==> src/rtl/decoder_in_debounce_if.sv <==
// Code delivery bundle between the input debouncer and the decoder core.
// The master side produces codes and status; the slave side returns ready.
interface decoder_in_debounce_if #(
  parameter int WIDTH = 7,
  parameter int CNT_W = 8
);
  logic [WIDTH-1:0] code_o;
  logic             code_valid_o;
  logic             code_ready_i;
  logic             busy_o;
  logic             overrun_o;
  logic [CNT_W-1:0] drop_count_o;

  modport master (
    output code_o,
    output code_valid_o,
    input  code_ready_i,
    output busy_o,
    output overrun_o,
    output drop_count_o
  );

  modport slave (
    input  code_o,
    input  code_valid_o,
    output code_ready_i,
    input  busy_o,
    input  overrun_o,
    input  drop_count_o
  );
endinterface

==> src/rtl/decoder_in_debounce.sv <==
// Two-flop synchronizer, hold-time debouncer and single-entry code buffer
// feeding the decoder; overwritten pending codes are flagged and counted.
module decoder_in_debounce #(
  parameter int WIDTH         = 7,
  parameter int STABLE_CYCLES = 4,
  parameter int CNT_W         = 8
) (
  input  logic                  wb_clk_i,
  input  logic                  wb_rst_i,
  input  logic [WIDTH-1:0]      io_in,
  decoder_in_debounce_if.master dec
);

  localparam logic [7:0]       STABLE   = 8'(STABLE_CYCLES);
  localparam logic [CNT_W-1:0] DROP_ONE = CNT_W'(1);

  logic [WIDTH-1:0] s1_q, s1_d;
  logic [WIDTH-1:0] s2_q, s2_d;
  logic [WIDTH-1:0] cand_q, cand_d;
  logic [7:0]       cnt_q, cnt_d;
  logic             done_q, done_d;
  logic             have_last_q, have_last_d;
  logic [WIDTH-1:0] last_q, last_d;
  logic [WIDTH-1:0] code_q, code_d;
  logic             valid_q, valid_d;
  logic             overrun_q, overrun_d;
  logic [CNT_W-1:0] drop_q, drop_d;
  logic             commit;
  logic             deliver;

  always_comb begin
    s1_d        = io_in;
    s2_d        = s1_q;
    cand_d      = cand_q;
    cnt_d       = cnt_q;
    done_d      = done_q;
    have_last_d = have_last_q;
    last_d      = last_q;
    code_d      = code_q;
    valid_d     = valid_q;
    overrun_d   = overrun_q;
    drop_d      = drop_q;

    commit  = (cnt_q == STABLE) && (s2_q == cand_q) && !done_q;
    // A glitch that settles back on the last delivered code commits silently.
    deliver = commit && (!have_last_q || (cand_q != last_q));

    if (s2_q != cand_q) begin
      cand_d = s2_q;
      cnt_d  = 8'd1;
      done_d = 1'b0;
    end else begin
      if (cnt_q < STABLE) begin
        cnt_d = cnt_q + 8'd1;
      end
      if (commit) begin
        done_d = 1'b1;
      end
    end

    if (deliver) begin
      last_d      = cand_q;
      have_last_d = 1'b1;
      code_d      = cand_q;
      valid_d     = 1'b1;
      // Latest code wins; the displaced one is only accounted for.
      if (valid_q && !dec.code_ready_i) begin
        overrun_d = 1'b1;
        if (drop_q != '1) begin
          drop_d = drop_q + DROP_ONE;
        end
      end
    end else if (valid_q && dec.code_ready_i) begin
      valid_d = 1'b0;
    end
  end

  always_ff @(posedge wb_clk_i) begin
    if (wb_rst_i) begin
      s1_q        <= '0;
      s2_q        <= '0;
      cand_q      <= '0;
      cnt_q       <= '0;
      done_q      <= 1'b0;
      have_last_q <= 1'b0;
      last_q      <= '0;
      code_q      <= '0;
      valid_q     <= 1'b0;
      overrun_q   <= 1'b0;
      drop_q      <= '0;
    end else begin
      s1_q        <= s1_d;
      s2_q        <= s2_d;
      cand_q      <= cand_d;
      cnt_q       <= cnt_d;
      done_q      <= done_d;
      have_last_q <= have_last_d;
      last_q      <= last_d;
      code_q      <= code_d;
      valid_q     <= valid_d;
      overrun_q   <= overrun_d;
      drop_q      <= drop_d;
    end
  end

  assign dec.code_o       = code_q;
  assign dec.code_valid_o = valid_q;
  assign dec.busy_o       = (cnt_q < STABLE);
  assign dec.overrun_o    = overrun_q;
  assign dec.drop_count_o = drop_q;

endmodule

==> src/flat_wrapper.sv <==
// flat-port wrapper written by rule: the top's interface ports become plain ports
module decoder_in_debounce_flat 
#(
  parameter int WIDTH         = 7,
  parameter int STABLE_CYCLES = 4,
  parameter int CNT_W         = 8
)
  (wb_clk_i, wb_rst_i, io_in, dec_code_o, dec_code_valid_o, dec_code_ready_i, dec_busy_o, dec_overrun_o, dec_drop_count_o);
  decoder_in_debounce_if #(.WIDTH(WIDTH), .CNT_W(CNT_W)) dec_i ();
  input  logic wb_clk_i;
  input  logic wb_rst_i;
  input  logic [WIDTH-1:0] io_in;
  output wire logic [$bits(dec_i.code_o)-1:0] dec_code_o;
  output wire logic [$bits(dec_i.code_valid_o)-1:0] dec_code_valid_o;
  input wire logic [$bits(dec_i.code_ready_i)-1:0] dec_code_ready_i;
  output wire logic [$bits(dec_i.busy_o)-1:0] dec_busy_o;
  output wire logic [$bits(dec_i.overrun_o)-1:0] dec_overrun_o;
  output wire logic [$bits(dec_i.drop_count_o)-1:0] dec_drop_count_o;
  assign dec_code_o = dec_i.code_o;
  assign dec_code_valid_o = dec_i.code_valid_o;
  assign dec_i.code_ready_i = dec_code_ready_i;
  assign dec_busy_o = dec_i.busy_o;
  assign dec_overrun_o = dec_i.overrun_o;
  assign dec_drop_count_o = dec_i.drop_count_o;
  decoder_in_debounce #(.WIDTH(WIDTH), .STABLE_CYCLES(STABLE_CYCLES), .CNT_W(CNT_W)) u_core (.wb_clk_i(wb_clk_i), .wb_rst_i(wb_rst_i), .io_in(io_in), .dec(dec_i));
endmodule
==> config.mk <==
export PLATFORM = asap7
export DESIGN_NAME = decoder_in_debounce_flat
export DESIGN_NICKNAME = d
export VERILOG_FILES = /design/src/rtl/decoder_in_debounce_if.sv /design/src/rtl/decoder_in_debounce.sv /design/src/flat_wrapper.sv
export SDC_FILE = /design/constraint.sdc
export NUM_CORES = 1
export LEC_CHECK = 0
export ABC_CLOCK_PERIOD_IN_PS = 390
export BUFFER_PORTS_ARGS = -buffer_cell BUFx3_ASAP7_75t_R
export CAP_MARGIN = 20
export CORE_MARGIN = 1.2
export CORE_UTILIZATION = 34
export CORNER = TC
export CTS_BUF_LIST = BUFx8_ASAP7_75t_R
export DETAILED_ROUTE_END_ITERATION = 8
export SETUP_SLACK_MARGIN = 50.0
export SLEW_MARGIN = 20
export SYNTH_ARGS = -nofsm -noshare
export SYNTH_HDL_FRONTEND = slang
export SYNTH_SLANG_ARGS = --single-unit
==> constraint.sdc <==
# times in ps, capacitances in fF
create_clock -name wb_clk_i -period 390 [get_ports wb_clk_i]
set_clock_uncertainty 15 [all_clocks]
set_input_delay 78 -clock wb_clk_i [delete_from_list [all_inputs] [get_ports wb_clk_i]]
set_output_delay 78 -clock wb_clk_i [all_outputs]
set_load 0.5 [all_outputs]
=== Word level (Yosys, flattened, before mapping) ===
Index checks and enable logic that the tools add are counted.

* Flip-flop bits (word level): 48
* Bits of input ports: 10
* Logic and storage cells: 37

* Add/subtract/negate cells: 2
* Magnitude comparators: 1
* Equality and inequality tests: 5
* Multiplexer cells: 4
* Reduce and logical (&&, ||, !) cells: 14

{| class="wikitable"
|+ Operator list
! operator !! count
|-
| $add A8 B1 Y8 const B || 2
|-
| $ne A7 B7 Y1 || 2
|-
| $eq A8 B3 Y1 const B || 1
|-
| $lt A8 B3 Y1 const B || 1
|-
| $ne A8 B8 Y1 const B || 1
|-
| $eq A7 B7 Y1 || 1
|-
| $logic_and A1 B1 Y1 || 5
|-
| $mux W1 || 4
|-
| $reduce_bool A2 Y1 || 2
|-
| $logic_not A1 Y1 || 3
|-
| $reduce_and A3 Y1 || 1
|-
| $reduce_and A2 Y1 || 1
|-
| $reduce_or A2 Y1 || 1
|-
| $logic_or A1 B1 Y1 || 1
|}

=== Longest topological paths before layout ===
Gate-level depths: netlist of the first run.

* Depth after elaboration: 5
* Mapped depth: 6

=== Least setup slack after synthesis of the first run ===
OpenSTA, ideal clock, no wires.

* Path type: flip-flop to flip-flop
* From: reg u_core.cnt_q[5]
* To: reg u_core.drop_q[3] (netlist: u_core.dec.drop_count_o[3])
* Setup time: 17.8 ps
* Data arrival time: 251.4 ps
* Slack: 105.7 ps
* Cell stages (with the launch flop): 7
* Period minus slack after synthesis: 284.3 ps
* Path through: DFFHQNx1 AND5x2 AND5x2 AND3x4 BUFx12f AND4x1 OA21x2

* Longest elaborated chain between the ends: 5

{| class="wikitable"
|+ Ends and longest elaborated chain
! what !! line !! source
|-
| start: declaration || decoder_in_debounce.sv:20 || <nowiki>logic [7:0] cnt_q, cnt_d;</nowiki>
|-
| start signal: assignment || decoder_in_debounce.sv:95 || <nowiki>cnt_q <= cnt_d;</nowiki>
|-
| $eq A8 B3 Y1 || decoder_in_debounce.sv:44 || <nowiki>commit = (cnt_q == STABLE) && (s2_q == cand_q) && !done_q;</nowiki>
|-
| $logic_and A1 B1 Y1 (2 in series) || decoder_in_debounce.sv:44 ||
|-
| $logic_and A1 B1 Y1 || decoder_in_debounce.sv:46 || <nowiki>deliver = commit && (!have_last_q || (cand_q != last_q));</nowiki>
|-
| $reduce_and A3 Y1 (no line) || n/a ||
|-
| end signal: assignment || decoder_in_debounce.sv:102 || <nowiki>drop_q <= drop_d;</nowiki>
|-
| end: declaration || decoder_in_debounce.sv:27 || <nowiki>logic [CNT_W-1:0] drop_q, drop_d;</nowiki>
|}

No other way between the ends.
A chain may end at the register's enable or synchronous reset.

=== Worst setup path after layout of the first run ===
* From: reg u_core.cnt_q[5]
* To: out dec_busy_o

* Longest elaborated chain between the ends: 1

{| class="wikitable"
|+ Ends and longest elaborated chain
! what !! line !! source
|-
| $lt A8 B3 Y1 || decoder_in_debounce.sv:108 || <nowiki>assign dec.busy_o = (cnt_q < STABLE);</nowiki>
|-
| end: declaration || flat_wrapper.sv:16 || <nowiki>output wire logic [$bits(dec_i.busy_o)-1:0] dec_busy_o;</nowiki>
|}

No other way between the ends.

==> results.md, run 1 <==
* Status: completed
* Total GRT Usage at 4.23%
* Syn Nets at 210
* CTS tree: done
* Initial Util at 35.7%
* Post-synthesis sequential area ratio at 47.9%
* Synth top area share at 47.9%
* Cts bufs inserted at 5
* Post-CTS Setup Bufs at 0
* Via Count at 1679
* Largest stage delay on the critical path at 59 ps
* Layout Cells excl Fill at 295
* Maximum vdd drop at 1960 µV
* Post-Route Setup TNS at 0 ps
* Fillers at 395
* CTS resizes at 0
* Hold Crit Depth at 2
* Worst-path cell chain: AND5x2 -> NAND2x1 -> INVx1 -> BUFx3
* Slew margin rel. at 73.2%
* Setup violators final at 0
* Grt total ovfl at 0
* Post-synthesis register bit count at 48
* Row count at 33
* FFs w/ async S/R, synth at 0%
* DR vias/cell at 5.69
* N_diodes at 0
* Root buffer selected by CTS: BUFx8
* Setup crit end kind: output pin
* WS Path Type: flip-flop to output pin
* Fraction of layout cells with a size suffix above 1 at 37.6%
* Crit start category: flip-flop
* Syn_area_per_cell at 0.146 µm²
* Clock sink count at 48
* Finished Cell Area at 34.1 µm²
* Fin crit share at 76.8%
* Worst-case reg-to-reg path depth at 5
* Io pins at 28
* DP Area at 32.9 µm²
* Pin count of the biggest net entering global routing at 24
* Clock Path Buffers at 2
* WL M2 at 183 µm
* Hold Path Class: input port to flip-flop
* Total core area at 81.8 µm²
* Setup ws final at 90.3 ps
* Die area at 136 µm²
* Crit path buffers/inverters at 2
* Top-count cell post-synth: DFFHQNx1
* Leading area contributor after synthesis: DFFHQNx1
* Worst path top cell family by delay: simple AND/OR/NAND/NOR gates
* Minimum clock period at 300 ps
* Vias in the first global route at 1662
* Max_cap viols at 0
* Yosys warns at 1
* CP Data Required Time at 297 ps
* Measured slew at the worst slew-check pin at 85.8 ps
* First-pass GRT wire length at 730 µm
* Leak at 31.6 nW
* Nets at 238
* Routed WL at 447 µm
* Post-DP HPWL at 329 µm
* Reg clk slew, reported paths at 18 ps
* Die W at 11.7 µm
* Crit path depth at 4
* DP Cell Count at 287
* Final ANT Viol Nets at 0
* Die span in y at 11.7 µm
* Syn Std Cell Area at 29.2 µm²
* H-Tree Depth at 2
* Skew-Pair Late Insertion Delay at 49 ps
* Crit path DAT at 207 ps
* Post-synth top flop: DFFHQNx1
* Per-cell routed wire length at 1.52 µm
* Commonest cells post-synth: DFFHQNx1, INVx1, NOR2x1
* CP max-delay cell: DFFHQNx1
* Yosys cell types at 30
* Hold Violations, Final at 0
* M3 routed wirelength at 214 µm
* Initial DRT Pass Iterations at 4
* Drt drc at 0
* RePlAce Congestion at 0.535
* CTS Hold Bufs at 0
* Fin. max-slew vios at 0
* RSZ-0062 raised after global routing: false
* First DRT Iteration DRCs at 46
* Synth area leaders: DFFHQNx1, NOR2x1, INVx1
* CP max FO at 3
* DP Worst Slack at 90.2 ps
* Synth-to-layout area growth at 16.7%
* Post-Syn Instances at 200
* PortBufs at 27
* FMAX at 3340 MHz
* M4 routed WL at 33 µm
* Pwr dens at 7960 nW/µm²
-- logic make-up (layout without fill, tap and decap cells) --
kind of cell           Yosys count  count (layout)  share of synthesized area (%)
buffers and inverters           37              66                           6.94
AND/OR/NAND/NOR                 64              64                           22.5
AO/OA/AOI/OAI                   36              36                           14.4
XOR/XNOR                        15              15                           8.24
flip-flops                      48              48                           47.9
-- report_power, final --
| part | internal [W] | switching [W] | leakage [nW] |
|---|---|---|---|
| clock network | 0.0000549 | 0.0000496 | 1.64 |
| logic | 0.00000829 | 0.00000771 | 19.3 |
| registers | 0.000148 | 0.00000251 | 10.6 |
| total | 0.000211 | 0.0000598 | 31.6 |
-- per-stage QoR --
step                hold WS [ps]  total power, W  util (%)
floorplan                   33.9        0.000169         -
global placement            33.8        0.000172      40.2
detailed placement          34.2        0.000172      40.2
CTS                         30.0        0.000274      41.7
global route                28.5        0.000279      41.7
finish                      30.3        0.000271      41.7
-- registers in the layout (all words and copies together) (netlist names) --
name and cells:
u_core.s1_q 7, u_core.cnt_q 8, u_core.have_last_q 1, u_core.done_q 1, u_core.cand_q 7, u_core.dec.drop_count_o 8, u_core.dec.code_valid_o 1, u_core.dec.overrun_o 1
u_core.s2_q 7, u_core.last_q 7
-- cells in the final DEF (no fill, tap or decap), types with 3 or more instances in the layout --
cell type and instances:
BUFx3 28, OA211x2 8, OR4x1 5, AND2x2 8, OR3x1 4, INVx1 30, AOI21x1 5, XNOR2x2 8
NOR2x1 23, OR2x2 4, AO21x1 9, XOR2x2 7, OA21x2 6, BUFx8 6, OAI21x1 4, AND5x1 5
AND3x1 3, DFFHQNx1 48
-- path summary, 6_finish.rpt --
path	startpoint	endpoint	slack (ps)
setup / recovery	u_core.cnt_q[5]$_SDFFE_PP0N_	dec_busy_o	90
hold / removal	io_in[5]	u_core.s1_q[5]$_SDFF_PP0_	30
setup reg to reg	u_core.cnt_q[5]$_SDFFE_PP0N_	u_core.dec.drop_count_o[7]$_SDFFE_PP0P_	92
hold reg to reg	u_core.s1_q[1]$_SDFF_PP0_	u_core.s2_q[1]$_SDFF_PP0_	34
-- final cells by class --
| type | instances | area [µm²] | share of cell area (%) |
|---|---|---|---|
| flip-flops and latches | 48 | 14.0 | 41.1 |
| well taps | 66 | 1.92 | 5.65 |
| repair buffers | 28 | 2.45 | 7.19 |
| clock inverters | 2 | 0.175 | 0.513 |
| multi-input cells | 115 | 13.2 | 38.7 |
| clock buffers | 6 | 1.05 | 3.08 |
| inverters | 30 | 1.31 | 3.85 |
-- metal layers --
metal / global-route usage [%] / vias up / part of all wire (%)
M5: 1.46 / 0 / 3.4
M4: 2.09 / 19 / 7.4
M6: 0 / 0 / 0
M7: 0 / - / 0
M3: 8.60 / 78 / 48
M2: 8.46 / 865 / 41
M1: - / 717 / -
(Power assumes the default switching activity.)
==> inputs of run 2 (changes only) <==
--- a/config.mk
+++ b/config.mk
@@ -5,7 +5,7 @@
 export SDC_FILE = /design/constraint.sdc
 export NUM_CORES = 1
 export LEC_CHECK = 0
-export ABC_CLOCK_PERIOD_IN_PS = 390
+export ABC_CLOCK_PERIOD_IN_PS = 295
 export BUFFER_PORTS_ARGS = -buffer_cell BUFx3_ASAP7_75t_R
 export CAP_MARGIN = 20
 export CORE_MARGIN = 1.2
==> constraint.sdc (replaced) <==
# times in ps, capacitances in fF
create_clock -name wb_clk_i -period 295 [get_ports wb_clk_i]
set_clock_uncertainty 15 [all_clocks]
set_input_delay 59 -clock wb_clk_i [delete_from_list [all_inputs] [get_ports wb_clk_i]]
set_output_delay 59 -clock wb_clk_i [all_outputs]
set_load 0.5 [all_outputs]
==> results.md, run 2 (same netlist as run 1, synthesis figures left out) <==
* H-Tree Depth at 2
* Pwr dens at 9950 nW/µm²
* Reg-to-reg slack, setup at 16 ps
* Setup violators final at 0
* Worst-path cell chain: AND5x2 -> NAND2x1 -> INVx1 -> BUFx3
* Pin count of the biggest net entering global routing at 23
* Fin crit share at 94.9%
* First-pass GRT wire length at 813 µm
* Skew-Pair Late Insertion Delay at 50 ps
* Worst path top cell family by delay: simple AND/OR/NAND/NOR gates
* Crit path buffers/inverters at 2
* Clock Path Buffers at 2
* FMAX at 3570 MHz
* Synth-to-layout area growth at 26.3%
* Crit path from: u_core.cnt_q[5]$_SDFFE_PP0N_
* Most frequent cells in the layout: DFFHQNx1, BUFx3, INVx1
* Row count at 33
* Worst-case reg-to-reg path depth at 6
* Initial DRT Pass Iterations at 3
* Crit path DAT at 206 ps
* Max_cap viols at 0
* CP max FO at 3
* CP max-delay cell: DFFHQNx1
* PortBufs at 27
* CP Data Required Time at 221 ps
* Total core area at 81.8 µm²
* Fraction of layout cells with a size suffix above 1 at 45.4%
* Grt total ovfl at 0
* Crit Reg-Reg Startpoint: u_core.cnt_q[5]$_SDFFE_PP0N_
* Per-cell routed wire length at 1.59 µm
* Maximum vdd drop at 2670 µV
* Initial Util at 35.7%
* Die span in y at 11.7 µm
* Reg clk slew, reported paths at 18 ps
* Hold_sp: io_in[2]
* RePlAce Congestion at 0.525
* Cts bufs inserted at 5
* GRT busiest layer: M2
* M2 Use GR at 10.2%
* First DRT Iteration DRCs at 36
* Nets at 258
* Hold Crit Depth at 2
* Status: completed
* N_diodes at 0
* GR Util M4 at 1.91%
* WS Path Type: flip-flop to output pin
* DP Worst Slack at 9.21 ps
* CTS Hold Bufs at 0
* Die area at 136 µm²
* CTS tree: done
* Fin. max-slew vios at 0
* Clock sink count at 48
* Final ANT Viol Nets at 0
* Drt drc at 0
* Measured slew at the worst slew-check pin at 55.3 ps
* RSZ-0062 raised after global routing: true
* Reg2reg end: u_core.last_q[6]$_SDFFE_PP0P_
* M3 Resource Use GR at 9.27%
* Slew margin rel. at 82.7%
* Leak at 36.9 nW
* Root buffer selected by CTS: BUFx8
* Post-DP HPWL at 355 µm
* Die W at 11.7 µm
* DR vias/cell at 5.70
* Routed WL at 502 µm
* Setup ws final at 15.1 ps
* Vias in the first global route at 1751
* Total GRT Usage at 4.66%
* Setup crit end kind: output pin
* Hold Path Class: input port to flip-flop
* Largest stage delay on the critical path at 59 ps
* Crit start category: flip-flop
* Post-Route Setup TNS at 0 ps
* Commonest non-fill, non-tap cell in the layout: DFFHQNx1
* WHS Endpoint: u_core.s1_q[2]$_SDFF_PP0_
* Minimum clock period at 280 ps
* Hold Violations, Final at 0
* Io pins at 28
* Via Count at 1794
[run 2: changes by cell type in the layout (fill, tap and decap cells not counted), sizes merged]
| cell | change |
|---|---|
| AND3 | +1 |
| BUF | +19 |
[run 2: worst max path at each step]
stage / end / slack, ps / cells after the start
final: dec_busy_o / 15 / 4
after detailed placement: u_core.dec.drop_count_o[7]$_SDFFE_PP0P_ / 9 / 5
after global placement: u_core.dec.drop_count_o[7]$_SDFFE_PP0P_ / 11 / 5
after global routing: dec_busy_o / 8 / 4
after floorplan: u_core.dec.drop_count_o[3]$_SDFFE_PP0P_ / 19 / 6
after CTS: dec_busy_o / 16 / 4
[run 2: repair_timing]
item / in CTS / in global routing
endpoints found under the setup margin: 20 / 28
gates resized for setup: 8 / 2
hold endpoints to repair: 0 / 0
pin swaps: 10 / 11
setup buffers: 10 / 4
cloned: 1 / 0
[run 2: per-stage QoR]
step / power (W) / cell area, µm² / cells / util, % / hold WS (ps)
after floorplan: 0.000224 / 29.3 / 200 / - / 33.9
after global placement: 0.000229 / 33.4 / 292 / 40.8 / 34.0
after detailed placement: 0.000229 / 33.4 / 292 / 40.8 / 34.2
after CTS: 0.000369 / 36.5 / 311 / 44.6 / 11.0
after global routing: 0.000375 / 36.9 / 315 / 45.1 / 9.43
final: 0.000367 / 36.9 / 315 / 45.1 / 10.9
[run 2: routing by layer]
layer  routed length (µm)  vias up  part of all wire (%)
M7                      0        -                     0
M6                      0        0                     0
M5                     16        0                   3.2
M4                     34       20                   6.8
M3                    243       70                    48
M2                    207      946                    41
M1                      -      758                     -
[run 2: final cells by class]
type,count,area (µm²)
clock inverters,2,0.175
well taps,66,1.92
clock buffers,6,1.05
repair buffers,47,4.46
multi-input cells,116,13.9
inverters,30,1.33
fillers,417,44.9
flip-flops and latches,48,14.0
[run 2: power breakdown]
| part | switching, W | total (W) | internal [W] |
|---|---|---|---|
| Clock | 0.0000666 | 0.000139 | 0.0000725 |
| Combinational | 0.0000129 | 0.0000282 | 0.0000154 |
| Sequential | 0.00000336 | 0.000199 | 0.000196 |
| Total | 0.0000828 | 0.000367 | 0.000284 |
==> inputs of run 3 (changes only) <==
--- a/config.mk
+++ b/config.mk
@@ -5,6 +5,7 @@
 export SDC_FILE = /design/constraint.sdc
 export NUM_CORES = 1
 export LEC_CHECK = 0
+export ABC_AREA = 1
 export ABC_CLOCK_PERIOD_IN_PS = 295
 export BUFFER_PORTS_ARGS = -buffer_cell BUFx3_ASAP7_75t_R
 export CAP_MARGIN = 20
@@ -18,3 +19,4 @@
 export SYNTH_ARGS = -nofsm -noshare
 export SYNTH_HDL_FRONTEND = slang
 export SYNTH_SLANG_ARGS = --single-unit
+export TNS_END_PERCENT = 10
==> results.md, run 3 <==
* Minimum clock period at 278 ps
* DR vias/cell at 5.24
* First-pass GRT wire length at 878 µm
* Synth area leaders: DFFHQNx1, NOR2x1, XOR2x2
* Final ANT Viol Nets at 0
* Clock Path Buffers at 2
* Commonest cells post-synth: DFFHQNx1, NOR2x1, NAND2x1
* Routed WL at 513 µm
* N_diodes at 0
* Post-DP HPWL at 376 µm
* Combinational power share at 9.9%
* Worst-case reg-to-reg path depth at 8
* Reg clk slew, reported paths at 18 ps
* Clock sink count at 48
* RePlAce Congestion at 0.530
* Clock power share at 34.4%
* Synth-to-layout area growth at 22.3%
* Die area at 157 µm²
* Total GRT Usage at 4.42%
* CTS Hold Bufs at 0
* Post-synth top flop: DFFHQNx1
* Post-Syn Instances at 240
* Leak at 42.2 nW
* Initial Util at 35.7%
* Die W at 12.5 µm
* Per-cell routed wire length at 1.41 µm
* Pwr dens at 8440 nW/µm²
* Yosys warns at 1
* Max_cap viols at 0
* Reg-to-reg slack, setup at 17 ps
* Syn Std Cell Area at 34.9 µm²
* Overall power at 0.000360 W
* H-Tree Depth at 2
* Die span in y at 12.5 µm
* Synth top area share at 40.1%
* Status: completed
* NetSw at 0.0000855 W
* Pin count of the biggest net entering global routing at 22
* Fraction of layout cells with a size suffix above 1 at 45.9%
* Hold Violations, Final at 0
* Crit path from: u_core.cand_q[1]$_SDFFE_PP0P_
* Cts bufs inserted at 5
* Fin. max-slew vios at 0
* Crit start category: flip-flop
* Setup crit end kind: flip-flop
* Maximum vdd drop at 2550 µV
* Most frequent cells in the layout: BUFx3, DFFHQNx1, NOR2x1
* WS Path Type: flip-flop to flip-flop
* Vias in the first global route at 1955
* Setup violators final at 0
* Row count at 36
* Syn_area_per_cell at 0.145 µm²
* Sw Ratio at 23.7%
* Skew-Pair Late Insertion Delay at 49 ps
* Crit path DAT at 301 ps
* Internal power consumption at 0.000275 W
* Syn Nets at 250
* Nets at 301
* Post-synthesis sequential area ratio at 40.1%
* Crit Reg-Reg Startpoint: u_core.cand_q[1]$_SDFFE_PP0P_
* Yosys cell types at 27
* Via Count at 1908
* Total core area at 97.6 µm²
* FMAX at 3590 MHz
* CTS tree: done
* Drt drc at 0
* Slew margin rel. at 73.3%
* Reg power frac at 55.6%
* Measured slew at the worst slew-check pin at 85.4 ps
* Grt total ovfl at 0
* Root buffer selected by CTS: BUFx8
* Post-synthesis register bit count at 48
* PortBufs at 27
* Fin crit share at 94.3%
* Hold Path Class: input port to flip-flop
* Commonest non-fill, non-tap cell in the layout: BUFx3
* Post-Route Setup TNS at 0 ps
* Top-count cell post-synth: DFFHQNx1
* CP Data Required Time at 318 ps
* Leading area contributor after synthesis: DFFHQNx1
* Initial DRT Pass Iterations at 4
* CP endpoint: u_core.last_q[6]$_SDFFE_PP0P_
* RSZ-0062 raised after global routing: true
* Reg2reg end: u_core.last_q[6]$_SDFFE_PP0P_
* First DRT Iteration DRCs at 48
* Io pins at 28
* CP max FO at 4
* FFs w/ async S/R, synth at 0%
## run 3: changes by cell type in the layout (fill, tap and decap cells not counted), moves of 8 or more
cell and change:
AO21x1 -9, NAND2x1 +22, NOR2x1 +10, NOR2x2 +11, OA211x2 -8, XOR2x2 +10
## run 3: metal layers
metal / GRT usage, % / routed length, µm / up-vias / part of all wire [%]
M5: 2.11 / 23 / 0 / 4.5
M7: 0 / 0 / - / 0
M6: 0 / 0 / 0 / 0
M4: 1.32 / 30 / 20 / 5.8
M3: 8.41 / 239 / 52 / 47
M1: - / - / 831 / -
M2: 9.83 / 219 / 1005 / 43
## run 3: through the flow
stage	utilization (%)	cells	cell area, µm²	hold WS, ps	setup WS (ps)
floorplan	-	240	34.9	33.2	12.4
global placement	40.2	340	39.2	34.1	9.24
detailed placement	40.2	340	39.2	34.2	7.92
CTS	43.6	363	42.6	11.9	19.0
global route	43.7	364	42.7	11.3	8.14
finish	43.7	364	42.7	12.6	16.7
## run 3: critical path, cell delays in order, from the launching register on
cell	delay, ps
DFFHQNx1	68
XNOR2x2	43
NAND2x1	14
NOR2x1	16
NAND3x1	27
BUFx3	27
NOR2x2	17
NAND2x1	13
AND3x2	27
## run 3: cell type report
type                       count  area, µm²
inverter                      28       1.33
sequential                    48       14.1
clock buffer                   5      0.875
tap                           72       2.10
multi-input combinational    157       19.3
timing repair buffer          51       4.81
fill                         502       55.0
clock inverter                 3      0.175
## run 3: worst min-delay path by stage
stage | startpoint | end | slack, ps | depth (start not counted)
6_report | io_in[4] | u_core.s1_q[4]$_SDFF_PP0_ | 13 | 2
5_1_grt | io_in[6] | u_core.s1_q[6]$_SDFF_PP0_ | 11 | 2
4_1_cts | io_in[6] | u_core.s1_q[6]$_SDFF_PP0_ | 12 | 2
3_5_place_dp | u_core.s1_q[5]$_SDFF_PP0_ | u_core.s2_q[5]$_SDFF_PP0_ | 34 | 1
3_3_place_gp | u_core.s1_q[1]$_SDFF_PP0_ | u_core.s2_q[1]$_SDFF_PP0_ | 34 | 1
2_1_floorplan | u_core.s1_q[0]$_SDFF_PP0_ | u_core.s2_q[0]$_SDFF_PP0_ | 33 | 1
## run 3: cells by family after synthesis
| group | after synthesis | synth area share [%] |
|---|---|---|
| AND/OR/NAND/NOR | 106 | 33.6 |
| XOR/XNOR | 25 | 11.6 |
| flip-flops | 48 | 40.1 |
| buffers and inverters | 37 | 6.64 |
| AO/OA/AOI/OAI | 24 | 8.11 |
## run 3: power groups by stage
stage	registers, W	logic, W	clock network (W)
CTS	0.000201	0.0000360	0.000127
detailed placement	0.000207	0.0000338	0
finish	0.000200	0.0000357	0.000124
global route	0.000200	0.0000374	0.000133
global placement	0.000207	0.0000336	0
floorplan	0.000207	0.0000290	0
## run 3: timing repair
item                       4_1_cts  5_1_grt
setup endpoints to repair       26       28
setup buffers                   13        1
resized for setup               17        0
gates cloned                     2        0
pin swaps                       20        7
